===== config.mk =====
export PLATFORM = asap7
export DESIGN_NAME = mem_stage_ctrl
export DESIGN_NICKNAME = d
export VERILOG_FILES = /design/src/rtl/mem_stage_ctrl_pkg.sv /design/src/rtl/mem_stage_ctrl_wait_counter.sv /design/src/rtl/mem_stage_ctrl.sv
export SDC_FILE = /design/constraint.sdc
export NUM_CORES = 1
export LEC_CHECK = 0
export ABC_AREA = 1
export ABC_CLOCK_PERIOD_IN_PS = 380
export BUFFER_PORTS_ARGS = -buffer_cell BUFx2_ASAP7_75t_R
export CORE_ASPECT_RATIO = 0.9
export CORE_UTILIZATION = 53
export CORNER = TC
export DETAILED_ROUTE_END_ITERATION = 12
export PLACE_DENSITY_LB_ADDON = 0.12
export SYNTH_ARGS = -nofsm -noshare
export SYNTH_HDL_FRONTEND = slang
export SYNTH_SLANG_ARGS = --single-unit

===== constraint.sdc =====
# times in ps, capacitances in fF
create_clock -name clk -period 380 [get_ports clk]
set_input_delay 38 -clock clk [delete_from_list [all_inputs] [get_ports clk]]
set_output_delay 38 -clock clk [all_outputs]
set_load 3 [all_outputs]

===== src/rtl/mem_stage_ctrl_pkg.sv =====
`default_nettype none
// ============================================================================
// Module      : mem_stage_ctrl_pkg
// Description : Shared constants for the MEM-stage data-memory initiator:
//               default data/address width, lowest legal data address,
//               wait-counter width and the controller state encodings.
// Revision    : 1.0  initial release
// ============================================================================
package mem_stage_ctrl_pkg;

    localparam int DEF_WORD_LEN  = 32;
    localparam int DEF_DATA_BASE = 1024;

    // Width of the wait-state counter (WAIT_CYCLES is limited to 0..15)
    localparam int CNT_W = 4;

    // Controller state encodings
    localparam logic [1:0] MS_IDLE   = 2'd0;
    localparam logic [1:0] MS_ACCESS = 2'd1;
    localparam logic [1:0] MS_DONE   = 2'd2;

endpackage : mem_stage_ctrl_pkg
`default_nettype wire


===== src/rtl/mem_stage_ctrl_wait_counter.sv =====
`default_nettype none
// ============================================================================
// Module      : mem_wait_counter
// Description : Loadable down-counter with a zero flag. Counts the extra
//               memory wait states of one access; saturates at zero.
// Ports       : clk        in   rising-edge clock
//               rst        in   synchronous active-high reset (count -> 0)
//               i_load     in   load i_load_val (has priority over i_dec)
//               i_load_val in   CNT_W-bit start value
//               i_dec      in   decrement request, ignored at zero
//               o_zero     out  count is zero
// Revision    : 1.0  initial release
// ============================================================================
module mem_wait_counter
    import mem_stage_ctrl_pkg::*;
(
    input  logic             clk,
    input  logic             rst,
    input  logic             i_load,
    input  logic [CNT_W-1:0] i_load_val,
    input  logic             i_dec,
    output logic             o_zero
);

    logic [CNT_W-1:0] r_count;

    always_ff @(posedge clk) begin
        if (rst) begin
            r_count <= '0;
        end else if (i_load) begin
            r_count <= i_load_val;
        end else if (i_dec && (r_count != '0)) begin
            r_count <= r_count - 1'b1;
        end
    end

    assign o_zero = (r_count == '0);

endmodule : mem_wait_counter
`default_nettype wire


===== src/rtl/mem_stage_ctrl.sv =====
`default_nettype none
// ============================================================================
// Module      : mem_stage_ctrl
// Description : MEM-stage initiator for the data memory. Accepts one load or
//               store per instruction, stalls the pipeline until the access
//               completes, inserts WAIT_CYCLES extra memory cycles, drops
//               illegal accesses (flagging acc_err) and registers load data.
// Ports       : clk, rst              clock, synchronous active-high reset
//               MEM_R_EN, MEM_W_EN    load / store request from EX/MEM
//               ALU_result, ST_value  byte address and store data
//               stall                 freeze pipeline registers and PC
//               rdata                 load result, held until next load done
//               done                  one-cycle completion pulse
//               acc_err               sticky illegal-access flag
//               mem_wr_en, mem_rd_en  dataMem strobes
//               mem_addr, mem_wdata   dataMem address / write data
//               mem_rdata             dataMem read data (combinational)
// Revision    : 1.0  initial release
// ============================================================================
module mem_stage_ctrl
    import mem_stage_ctrl_pkg::*;
#(
    parameter int WORD_LEN    = DEF_WORD_LEN,
    parameter int DATA_BASE   = DEF_DATA_BASE,
    parameter int WAIT_CYCLES = 0
) (
    input  logic                clk,
    input  logic                rst,
    input  logic                MEM_R_EN,
    input  logic                MEM_W_EN,
    input  logic [WORD_LEN-1:0] ALU_result,
    input  logic [WORD_LEN-1:0] ST_value,
    output logic                stall,
    output logic [WORD_LEN-1:0] rdata,
    output logic                done,
    output logic                acc_err,
    output logic                mem_wr_en,
    output logic                mem_rd_en,
    output logic [WORD_LEN-1:0] mem_addr,
    output logic [WORD_LEN-1:0] mem_wdata,
    input  logic [WORD_LEN-1:0] mem_rdata
);

    localparam logic [CNT_W-1:0]    C_WAIT = CNT_W'(WAIT_CYCLES);
    localparam logic [WORD_LEN-1:0] C_BASE = WORD_LEN'(DATA_BASE);

    logic [1:0]          r_state;
    logic [WORD_LEN-1:0] r_addr;
    logic [WORD_LEN-1:0] r_wdata;
    logic [WORD_LEN-1:0] r_rdata;
    logic                r_is_store;
    logic                r_acc_err;

    logic w_req;
    logic w_illegal;
    logic w_cnt_zero;
    logic w_cnt_load;
    logic w_in_access;
    logic w_last;

    assign w_req     = MEM_R_EN | MEM_W_EN;
    assign w_illegal = (ALU_result[1:0] != 2'b00) | (ALU_result < C_BASE)
                     | (MEM_R_EN & MEM_W_EN);

    // Counter is armed only for legal accesses; it counts down through ACCESS
    assign w_cnt_load = (r_state == MS_IDLE) & w_req & ~w_illegal;

    mem_wait_counter u_wait_cnt (
        .clk        (clk),
        .rst        (rst),
        .i_load     (w_cnt_load),
        .i_load_val (C_WAIT),
        .i_dec      (r_state == MS_ACCESS),
        .o_zero     (w_cnt_zero)
    );

    // Memory-facing signals are qualified by ~rst so that a reset landing on
    // the final ACCESS cycle can never issue the write.
    assign w_in_access = (r_state == MS_ACCESS) & ~rst;
    assign w_last      = w_in_access & w_cnt_zero;

    always_ff @(posedge clk) begin
        if (rst) begin
            r_state    <= MS_IDLE;
            r_addr     <= '0;
            r_wdata    <= '0;
            r_rdata    <= '0;
            r_is_store <= 1'b0;
            r_acc_err  <= 1'b0;
        end else begin
            case (r_state)
                MS_IDLE: begin
                    if (w_req) begin
                        r_addr     <= ALU_result;
                        r_wdata    <= ST_value;
                        r_is_store <= MEM_W_EN & ~MEM_R_EN;
                        if (w_illegal) begin
                            r_acc_err <= 1'b1;
                            // Any illegal access with a read component
                            // (including R+W conflicts) returns zero.
                            if (MEM_R_EN) begin
                                r_rdata <= '0;
                            end
                            r_state <= MS_DONE;
                        end else begin
                            r_state <= MS_ACCESS;
                        end
                    end
                end
                MS_ACCESS: begin
                    if (w_cnt_zero) begin
                        if (!r_is_store) begin
                            r_rdata <= mem_rdata;
                        end
                        r_state <= MS_DONE;
                    end
                end
                MS_DONE: begin
                    r_state <= MS_IDLE;
                end
                default: begin
                    r_state <= MS_IDLE;
                end
            endcase
        end
    end

    // Stall is raised combinationally in the request cycle so the pipeline
    // freezes before the EX/MEM register can advance.
    assign stall     = ~rst & (((r_state == MS_IDLE) & w_req) | (r_state == MS_ACCESS));
    assign done      = ~rst & (r_state == MS_DONE);
    assign rdata     = r_rdata;
    assign acc_err   = r_acc_err;
    assign mem_rd_en = w_in_access & ~r_is_store;
    assign mem_wr_en = w_last & r_is_store;
    assign mem_addr  = w_in_access ? r_addr  : '0;
    assign mem_wdata = w_in_access ? r_wdata : '0;

endmodule : mem_stage_ctrl
`default_nettype wire


==> results of run 1 <==
## state kept, by name (all words and copies together), names as in the netlist
name / count
r_wdata: 32
r_addr: 32
u_wait_cnt.r_count: 4
rdata: 32
acc_err: 1
r_state: 2
r_is_store: 1
## per-layer routing
metal | share of wire (%) | vias up | GRT usage (%)
M1 | - | 2422 | -
M2 | 37 | 3114 | 22.1
M3 | 46 | 397 | 19.1
M4 | 11 | 115 | 5.20
M5 | 5.7 | 0 | 4.13
M6 | 0 | 0 | 0
M7 | 0 | - | 0
## through the flow
stage                     utilization [%]  power, mW  setup WS (ps)
after floorplan                         -      0.633           89.3
after global placement               63.0      0.675           70.1
after detailed placement             63.0      0.680           61.8
after CTS                            63.8      0.825           38.6
after global routing                 63.8      0.849           23.0
final                                63.8      0.821           37.2
## cell usage after synthesis, types with 2 or more instances
cell type,number
XOR2x2_ASAP7_75t_R,2
INVx1_ASAP7_75t_R,107
NAND2x2_ASAP7_75t_R,5
AO21x1_ASAP7_75t_R,6
OA211x2_ASAP7_75t_R,64
AND4x1_ASAP7_75t_R,2
OAI21x1_ASAP7_75t_R,34
AOI21x1_ASAP7_75t_R,5
NAND2x1_ASAP7_75t_R,14
NOR2x2_ASAP7_75t_R,59
OR3x1_ASAP7_75t_R,62
BUFx12f_ASAP7_75t_R,3
NAND3x1_ASAP7_75t_R,2
AND2x2_ASAP7_75t_R,71
INVx3_ASAP7_75t_R,2
BUFx2_ASAP7_75t_R,47
DFFHQNx1_ASAP7_75t_R,104
NOR2x1_ASAP7_75t_R,22
AND3x1_ASAP7_75t_R,37
## power groups by stage
stage	clock network, mW	registers (mW)	logic (mW)
after floorplan	0	0.404	0.229
after global placement	0	0.406	0.270
after detailed placement	0	0.406	0.274
after CTS	0.158	0.392	0.274
after global routing	0.168	0.394	0.287
final	0.156	0.392	0.273
## final cells by class
cell class | instances | area (µm²)
Sequential cell | 104 | 30.3
Clock buffer | 11 | 1.20
Timing Repair Buffer | 214 | 16.0
Fill cell | 864 | 54.4
Tap cell | 86 | 2.51
Inverter | 110 | 4.94
Multi-Input combinational cell | 387 | 41.0
Clock inverter | 1 | 0.0729
## final timing paths
check | startpoint | end | cells past startpoint
worst min register to register | u_wait_cnt.r_count[3] | u_wait_cnt.r_count[3] | 1
worst max-delay path | r_state[0] | mem_addr[17] | 6
worst min-delay path | rst | rdata[17] | 3
worst max register to register | r_state[1] | rdata[24] | 9
## worst min-delay path: cells and delay by family
kind,cells,cell delay [ps]
buf+inv,2,37
compound gates,1,11
## logic make-up (layout without fill, tap and decap cells)
family | Yosys count | count (layout) | share of synthesized area, %
compound gates | 110 | 110 | 15.7
flops | 104 | 104 | 37.6
simple gates | 275 | 275 | 34.8
buf+inv | 161 | 336 | 11.5
xor+xnor | 2 | 2 | 0.398
==> impl_metrics.env, run 1 <==
export IMPL_flow_area_growth_from_synthesis_pct=19.2
export IMPL_hold_violations=0
export IMPL_drt_pre_antenna_iters=4
export IMPL_yosys_most_used_dff="DFFHQNx1_ASAP7_75t_R"
export IMPL_numCtsBuffers=9
export IMPL_count_of_hold_buffers_inserted_by_post_cts_repair=1
export IMPL_net_switching_power_uw=270
export IMPL_yosysSeqAreaShare_pct=37.6
export IMPL_final_min_period_over_clock_period_pct=90.2
export IMPL_hold_slack_ps=5.20
export IMPL_design_core_area_um2=150
export IMPL_final_antenna_net_count=0
export IMPL_critPathLaunchType="register"
export IMPL_crit_path_buf_inv_count=3
export IMPL_setup_tns_final_ps=0
export IMPL_critPathSlowestCell="DFFHQNx1_ASAP7_75t_R"
export IMPL_design_area_um2=96.1
export IMPL_finalCriticalPeriod_ps=343
export IMPL_timing_critical_path_slowest_cell_delay_ps=74
export IMPL_synth_largest_type_area_fraction_pct=37.6
export IMPL_post_cts_setup_buffers=0
export IMPL_max_slew_margin_pct=56.8
export IMPL_cells_after_synthesis=652
export IMPL_transition_at_the_pin_with_the_smallest_max_transition_slack_ps=138
export IMPL_fp_dieArea_um2=205
export IMPL_max_freq_mhz=2920
export IMPL_die_width_um=15.0
export IMPL_p_comb_share_pct=33.3
export IMPL_m4_length_um=190
export IMPL_layout_drive_gt1_share_pct=52.2
export IMPL_clock_root_buffer="BUFx4_ASAP7_75t_R"
export IMPL_rsz0062_at_grt="false"
export IMPL_antenna_diode_count=0
export IMPL_routed_wl_m3_um=792
export IMPL_clk_sink_count=104
export IMPL_power_density_cell_area_nw_per_um2=8550
export IMPL_synth_area_per_cell_um2=0.124
export IMPL_vias=6048
export IMPL_num_nets_final=926
export IMPL_share_clk_of_total_power_pct=19.0
export IMPL_h_tree_depth=3
export IMPL_crit_path_cell_trace="INVx3 -> NAND2x2 -> NOR2x1 -> BUFx6f -> AND2x2 -> BUFx2"
export IMPL_critPathCaptureType="primary output"
export IMPL_core_rowCount=43
export IMPL_drt_first_iter_violations=173
export IMPL_post_placement_cell_area_um2=94.7
export IMPL_cellLeakagePower_nw=86.5
export IMPL_global_route_wire_length_before_repair_um=2800
export IMPL_setup_viol_count_final=0
export IMPL_count_of_state_elements_after_synthesis=104
export IMPL_totalWireLength_um=1720
export IMPL_timing_clock_skew_ps=4.08
export IMPL_hpwlAfterDp_um=1250
export IMPL_maximum_number_of_pins_on_one_net_before_global_route_repair=68
export IMPL_netSwitchingFraction_pct=32.8
export IMPL_status="completed"
export IMPL_worstPathMaxFanout=67
export IMPL_ys_async_sr_fraction_pct=0
export IMPL_ff2ff_setup_slack_ps=55
export IMPL_synth_largest_area_cell="DFFHQNx1_ASAP7_75t_R"
export IMPL_layout_cells_non_filler=913
export IMPL_drc=0
export IMPL_worst_ep_arrival_time_ps=305
export IMPL_cts_tree="done"
export IMPL_drv_slew=0
export IMPL_layout_cells_most_common="BUFx2_ASAP7_75t_R"
export IMPL_vdd_drop_max_v=0.00336
export IMPL_detail_route_wirelength_m2_um=634
export IMPL_grtUsageTotal_pct=10.3
export IMPL_post_drt_wl_per_cell_um=1.88
export IMPL_seq_power_share_pct=47.7
export IMPL_post_cts_resize_count=0
export IMPL_post_synth_num_cell_types=23
export IMPL_number_of_max_capacitance_violations_reported=0
export IMPL_first_global_vias=6167
export IMPL_die_height_um=13.7
export IMPL_routed_via_density=6.62
export IMPL_clk_insertion_delay_late_ps=66
export IMPL_mostFrequentLayoutCells="BUFx2_ASAP7_75t_R (202), INVx1_ASAP7_75t_R (106), DFFHQNx1_ASAP7_75t_R (104)"
export IMPL_initial_utilization_pct=53.6
export IMPL_max_clock_path_buffers=2
export IMPL_required_ps=342
export IMPL_globalRoute_totalOverflow=0
export IMPL_num_io_pins=201
export IMPL_place_inst=900
export IMPL_cellInternalPower_uw=552
export IMPL_post_synth_main_area_contributors="DFFHQNx1_ASAP7_75t_R (38%), NOR2x2_ASAP7_75t_R (11%), OA211x2_ASAP7_75t_R (9.3%)"
export IMPL_worst_path_dominant_cell_family="buffers and inverters"
export IMPL_hold_path_class="primary input to register"
export IMPL_mappedNetlistNets=752
export IMPL_placement_io_buffers=200
export IMPL_clkSlewWorstSetupHoldPaths_ps=27
export IMPL_netlist_area_um2=80.6
export IMPL_global_placement_routability_congestion=0.564
export IMPL_ys_warnings_count=1
export IMPL_criticalPathCategory="register to primary output"
Power figures use the tool's default switching activity.
==> inputs of run 2 (changes only) <==
CORE_ASPECT_RATIO = 1.1   (was 0.9)
==> impl_metrics.env, run 2 (synthesis gave the netlist of run 1 again) <==
export IMPL_status="completed"
export IMPL_totalWireLength_um=1690
export IMPL_r2r_start="r_state[1]"
export IMPL_grtUsageTotal_pct=10.1
export IMPL_min_path_cells=3
export IMPL_placement_io_buffers=200
export IMPL_clock_root_buffer="BUFx4_ASAP7_75t_R"
export IMPL_fp_dieArea_um2=205
export IMPL_grt_util_m2_pct=21.3
export IMPL_m3_routing_resource_usage_after_global_routing_pct=19.8
export IMPL_global_placement_routability_congestion=0.561
export IMPL_critPathLaunchType="register"
export IMPL_clk_insertion_delay_late_ps=66
export IMPL_number_of_max_capacitance_violations_reported=0
export IMPL_worst_hold_path_endpoint="rdata[17]"
export IMPL_global_route_wire_length_before_repair_um=2740
export IMPL_clkSlewWorstSetupHoldPaths_ps=29
export IMPL_vdd_drop_max_v=0.00313
export IMPL_ff2ff_setup_slack_ps=34
export IMPL_transition_at_the_pin_with_the_smallest_max_transition_slack_ps=196
export IMPL_mostFrequentLayoutCells="BUFx2_ASAP7_75t_R (205), INVx1_ASAP7_75t_R (106), DFFHQNx1_ASAP7_75t_R (104)"
export IMPL_required_ps=342
export IMPL_hold_path_class="primary input to register"
export IMPL_timing_clock_skew_ps=5.03
export IMPL_post_drt_wl_per_cell_um=1.82
export IMPL_clk_sink_count=104
export IMPL_globalRoute_totalOverflow=0
export IMPL_final_min_period_over_clock_period_pct=93.9
export IMPL_max_clock_path_buffers=2
export IMPL_design_area_um2=97.1
export IMPL_max_freq_mhz=2800
export IMPL_power_density_cell_area_nw_per_um2=8840
export IMPL_first_global_vias=5945
export IMPL_rsz0062_at_grt="false"
export IMPL_design_core_area_um2=149
export IMPL_hpwlAfterDp_um=1270
export IMPL_hp_start="rst"
export IMPL_grt_most_used_layer="M2"
export IMPL_flow_area_growth_from_synthesis_pct=20.5
export IMPL_drc=0
export IMPL_cts_tree="done"
export IMPL_worstPathMaxFanout=43
export IMPL_critPathSlowestCell="DFFHQNx1_ASAP7_75t_R"
export IMPL_fillerInstances=872
export IMPL_die_width_um=13.8
export IMPL_num_io_pins=201
export IMPL_capture_point_of_the_worst_reg_to_reg_path="rdata[9]"
export IMPL_fin_util_pct=65.3
export IMPL_drt_first_iter_violations=103
export IMPL_core_rowCount=47
export IMPL_total_power_uw=859
export IMPL_criticalPathCategory="register to primary output"
export IMPL_numCtsBuffers=9
export IMPL_antenna_diode_count=0
export IMPL_maximum_number_of_pins_on_one_net_before_global_route_repair=63
export IMPL_crit_path_cell_trace="INVx3 -> NAND2x2 -> NOR2x1 -> BUFx3 -> AND2x2 -> BUFx2"
export IMPL_critPathCaptureType="primary output"
export IMPL_worst_r2r_path_depth=9
export IMPL_worst_setup_slack_final_ps=23.1
export IMPL_num_nets_final=928
export IMPL_layout_cells_most_common="BUFx2_ASAP7_75t_R"
export IMPL_die_height_um=14.9
export IMPL_hold_violations=0
export IMPL_initial_utilization_pct=54.2
export IMPL_multi_input_area_um2=41.1
export IMPL_timing_critical_path_slowest_cell_delay_ps=74
export IMPL_cellLeakagePower_nw=87.5
export IMPL_routed_via_density=6.44
export IMPL_drv_slew=0
export IMPL_drt_pre_antenna_iters=4
export IMPL_grt_use_m4_pct=3.90
export IMPL_h_tree_depth=3
export IMPL_sequential_cell_area_um2=30.3
export IMPL_worst_ep_arrival_time_ps=319
export IMPL_max_slew_margin_pct=38.6
export IMPL_place_worst_setup_slack_ps=26.9
export IMPL_vias=5966
export IMPL_setup_viol_count_final=0
export IMPL_layout_drive_gt1_share_pct=52.7
export IMPL_setup_tns_final_ps=0
export IMPL_finalCriticalPeriod_ps=357
export IMPL_post_placement_cell_area_um2=95.0
export IMPL_final_antenna_net_count=0
run 2: routing by layer:
metal  share of wire [%]  vias up  routed length, µm
M4                   9.9      112                168
M1                     -     2430                  -
M3                    48      378                803
M2                    37     3046                622
M6                     0        0                  0
M5                   5.6        0                 94
M7                     0        -                  0
run 2: cell type report:
cell class / count / area share, %
flip-flops and latches: 104 / 31.2
multi-input cells: 387 / 42.3
repair buffers: 216 / 16.7
well taps: 94 / 2.82
clock inverters: 1 / 0.0751
inverters: 110 / 5.09
clock buffers: 15 / 1.86
run 2: through the flow:
stage,cells,hold slack (ps)
5_1_grt,927,1.35
4_1_cts,927,0.545
6_report,927,4.01
3_5_place_dp,908,58.9
3_3_place_gp,908,58.1
2_1_floorplan,652,32.7
run 2: what timing repair did:
item | in CTS | in global routing
hold buffers | 2 | 0
setup buffers | 1 | 0
endpoints found under the setup margin | 1 | 0
hold endpoints to repair | 2 | 0
resized for setup | 1 | 0
run 2: worst max-delay path by stage:
stage | start | end | slack, ps | cells after the start
floorplan | r_state[0] | rdata[0] | 89 | 10
CTS | r_state[0] | mem_addr[12] | 28 | 6
detailed placement | r_state[1] | r_wdata[7] | 27 | 5
global placement | r_state[1] | r_wdata[7] | 32 | 5
global route | r_state[0] | mem_addr[27] | 7 | 6
finish | r_state[0] | mem_addr[28] | 23 | 6
run 2: power breakdown:
part,switching [mW],internal [mW]
clock network,0.104,0.0873
registers,0.0115,0.380
logic,0.160,0.116
total,0.275,0.584
run 2: critical path: cells and delay by family, from the launching register on:
kind	cells	cell delay [ps]
buffers and inverters	3	86
AND/OR/NAND/NOR	3	77
flip-flops	1	74
==> inputs of run 3 (changes only) <==
RECOVER_POWER = 100   (was not set)
==> impl_metrics.env, run 3 (synthesis gave the netlist of run 1 again) <==
export IMPL_global_placement_routability_congestion=0.561
export IMPL_cts_tree="done"
export IMPL_share_clk_of_total_power_pct=22.5
export IMPL_num_nets_final=928
export IMPL_totalWireLength_um=1690
export IMPL_worstPathMaxFanout=43
export IMPL_clk_sink_count=104
export IMPL_clkSlewWorstSetupHoldPaths_ps=29
export IMPL_drv_slew=0
export IMPL_layout_cells_most_common="BUFx2_ASAP7_75t_R"
export IMPL_num_io_pins=201
export IMPL_setup_viol_count_final=0
export IMPL_timing_clock_skew_ps=5.05
export IMPL_crit_path_cell_trace="INVx3 -> NAND2x1 -> NOR2x1 -> BUFx3 -> AND2x2 -> BUFx2"
export IMPL_worst_ep_arrival_time_ps=318
export IMPL_required_ps=342
export IMPL_hpwlAfterDp_um=1270
export IMPL_finalCriticalPeriod_ps=356
export IMPL_final_antenna_net_count=0
export IMPL_p_comb_share_pct=31.5
export IMPL_status="completed"
export IMPL_drt_pre_antenna_iters=3
export IMPL_numCtsBuffers=9
export IMPL_vias=5972
export IMPL_rsz0062_at_grt="false"
export IMPL_mostFrequentLayoutCells="BUFx2_ASAP7_75t_R (209), INVx1_ASAP7_75t_R (106), DFFHQNx1_ASAP7_75t_R (104)"
export IMPL_hp_start="rst"
export IMPL_max_freq_mhz=2810
export IMPL_number_of_max_capacitance_violations_reported=0
export IMPL_crit_start="r_state[0]"
export IMPL_max_slew_margin_pct=38.2
export IMPL_critPathCaptureType="primary output"
export IMPL_h_tree_depth=3
export IMPL_net_switching_power_uw=272
export IMPL_setup_tns_final_ps=0
export IMPL_global_route_wire_length_before_repair_um=2740
export IMPL_placement_io_buffers=200
export IMPL_cellLeakagePower_nw=86.6
export IMPL_maximum_number_of_pins_on_one_net_before_global_route_repair=63
export IMPL_vdd_drop_max_v=0.00306
export IMPL_globalRoute_totalOverflow=0
export IMPL_drc=0
export IMPL_seq_power_share_pct=46.0
export IMPL_hold_violations=0
export IMPL_clk_insertion_delay_late_ps=66
export IMPL_initial_utilization_pct=54.2
export IMPL_fp_dieArea_um2=205
export IMPL_timing_critical_path_slowest_cell_delay_ps=69
export IMPL_first_global_vias=5945
export IMPL_max_clock_path_buffers=2
export IMPL_flow_area_growth_from_synthesis_pct=19.5
export IMPL_critPathLaunchType="register"
export IMPL_die_height_um=14.9
export IMPL_critPathSlowestCell="DFFHQNx1_ASAP7_75t_R"
export IMPL_antenna_diode_count=0
export IMPL_final_min_period_over_clock_period_pct=93.7
export IMPL_grtUsageTotal_pct=10.1
export IMPL_power_density_cell_area_nw_per_um2=8840
export IMPL_r2r_start="r_state[0]"
export IMPL_core_rowCount=47
export IMPL_transition_at_the_pin_with_the_smallest_max_transition_slack_ps=198
export IMPL_design_core_area_um2=149
export IMPL_drt_first_iter_violations=110
export IMPL_place_inst=908
export IMPL_clock_root_buffer="BUFx4_ASAP7_75t_R"
export IMPL_cellInternalPower_uw=580
export IMPL_routed_via_density=6.44
export IMPL_hold_path_class="primary input to register"
export IMPL_layout_drive_gt1_share_pct=51.1
export IMPL_layout_cells_non_filler=927
export IMPL_die_width_um=13.8
export IMPL_post_drt_wl_per_cell_um=1.83
export IMPL_criticalPathCategory="register to primary output"
export IMPL_netSwitchingFraction_pct=31.9
-- run 3: cell count changes in the layout (fill, tap and decap cells not counted) --
cell                 delta
NOR2x1_ASAP7_75t_R     +10
BUFx3_ASAP7_75t_R       -4
BUFx2_ASAP7_75t_R       +4
NAND2x1_ASAP7_75t_R     +3
NAND2x2_ASAP7_75t_R     -3
NOR2x2_ASAP7_75t_R     -10
-- run 3: layer usage --
metal	GRT usage, %	routed length [µm]	vias up
M7	0	0	-
M6	0	0	0
M5	4.38	94	0
M4	3.90	171	112
M3	19.8	804	379
M2	21.3	623	3051
M1	-	-	2430
-- run 3: metrics by stage --
step           area [µm²]  total power [mW]  worst slack (ps)  hold slack [ps]  utilization (%)
2_1_floorplan        80.6             0.633              89.3             32.7                -
3_3_place_gp         95.0             0.677              31.9             58.1             63.9
3_5_place_dp         95.0             0.681              26.9             58.9             63.9
4_1_cts              97.1             0.862              28.5            0.545             65.3
5_1_grt              96.3             0.878              5.44             1.35             64.8
6_report             96.3             0.851              23.8             4.09             64.8
-- run 3: worst paths after layout --
kind	end	slack [ps]	cells past startpoint
max	mem_addr[28]	24	6
min	rdata[17]	4	3
max reg2reg	rdata[9]	26	8
min reg2reg	u_wait_cnt.r_count[3]	59	1
-- run 3: what timing repair did --
item | 4_1_cts | 5_1_grt
resized for setup | 1 | 0
setup buffers | 1 | 0
hold buffers | 2 | 0
setup endpoints to repair | 1 | 0
hold endpoints to repair | 2 | 0
-- run 3: cell type report --
| type | instances | area, µm² |
|---|---|---|
| clock inverter | 1 | 0.0729 |
| clock buffer | 15 | 1.81 |
| multi-input combinational | 387 | 40.3 |
| timing repair buffer | 216 | 16.1 |
| fill | 882 | 52.4 |
| tap | 94 | 2.74 |
| sequential | 104 | 30.3 |
| inverter | 110 | 4.94 |
-- run 3: power groups by stage --
stage / clock network (mW) / logic [mW] / registers (mW)
floorplan: 0 / 0.229 / 0.404
global placement: 0 / 0.271 / 0.406
detailed placement: 0 / 0.275 / 0.406
CTS: 0.193 / 0.277 / 0.392
global route: 0.204 / 0.281 / 0.393
finish: 0.192 / 0.268 / 0.391
-- run 3: worst max-delay path: cells and delay by family (launching register included) --
family,cells,cell delay (ps)
AND/OR/NAND/NOR,3,84
buffers and inverters,3,82
flip-flops,1,69
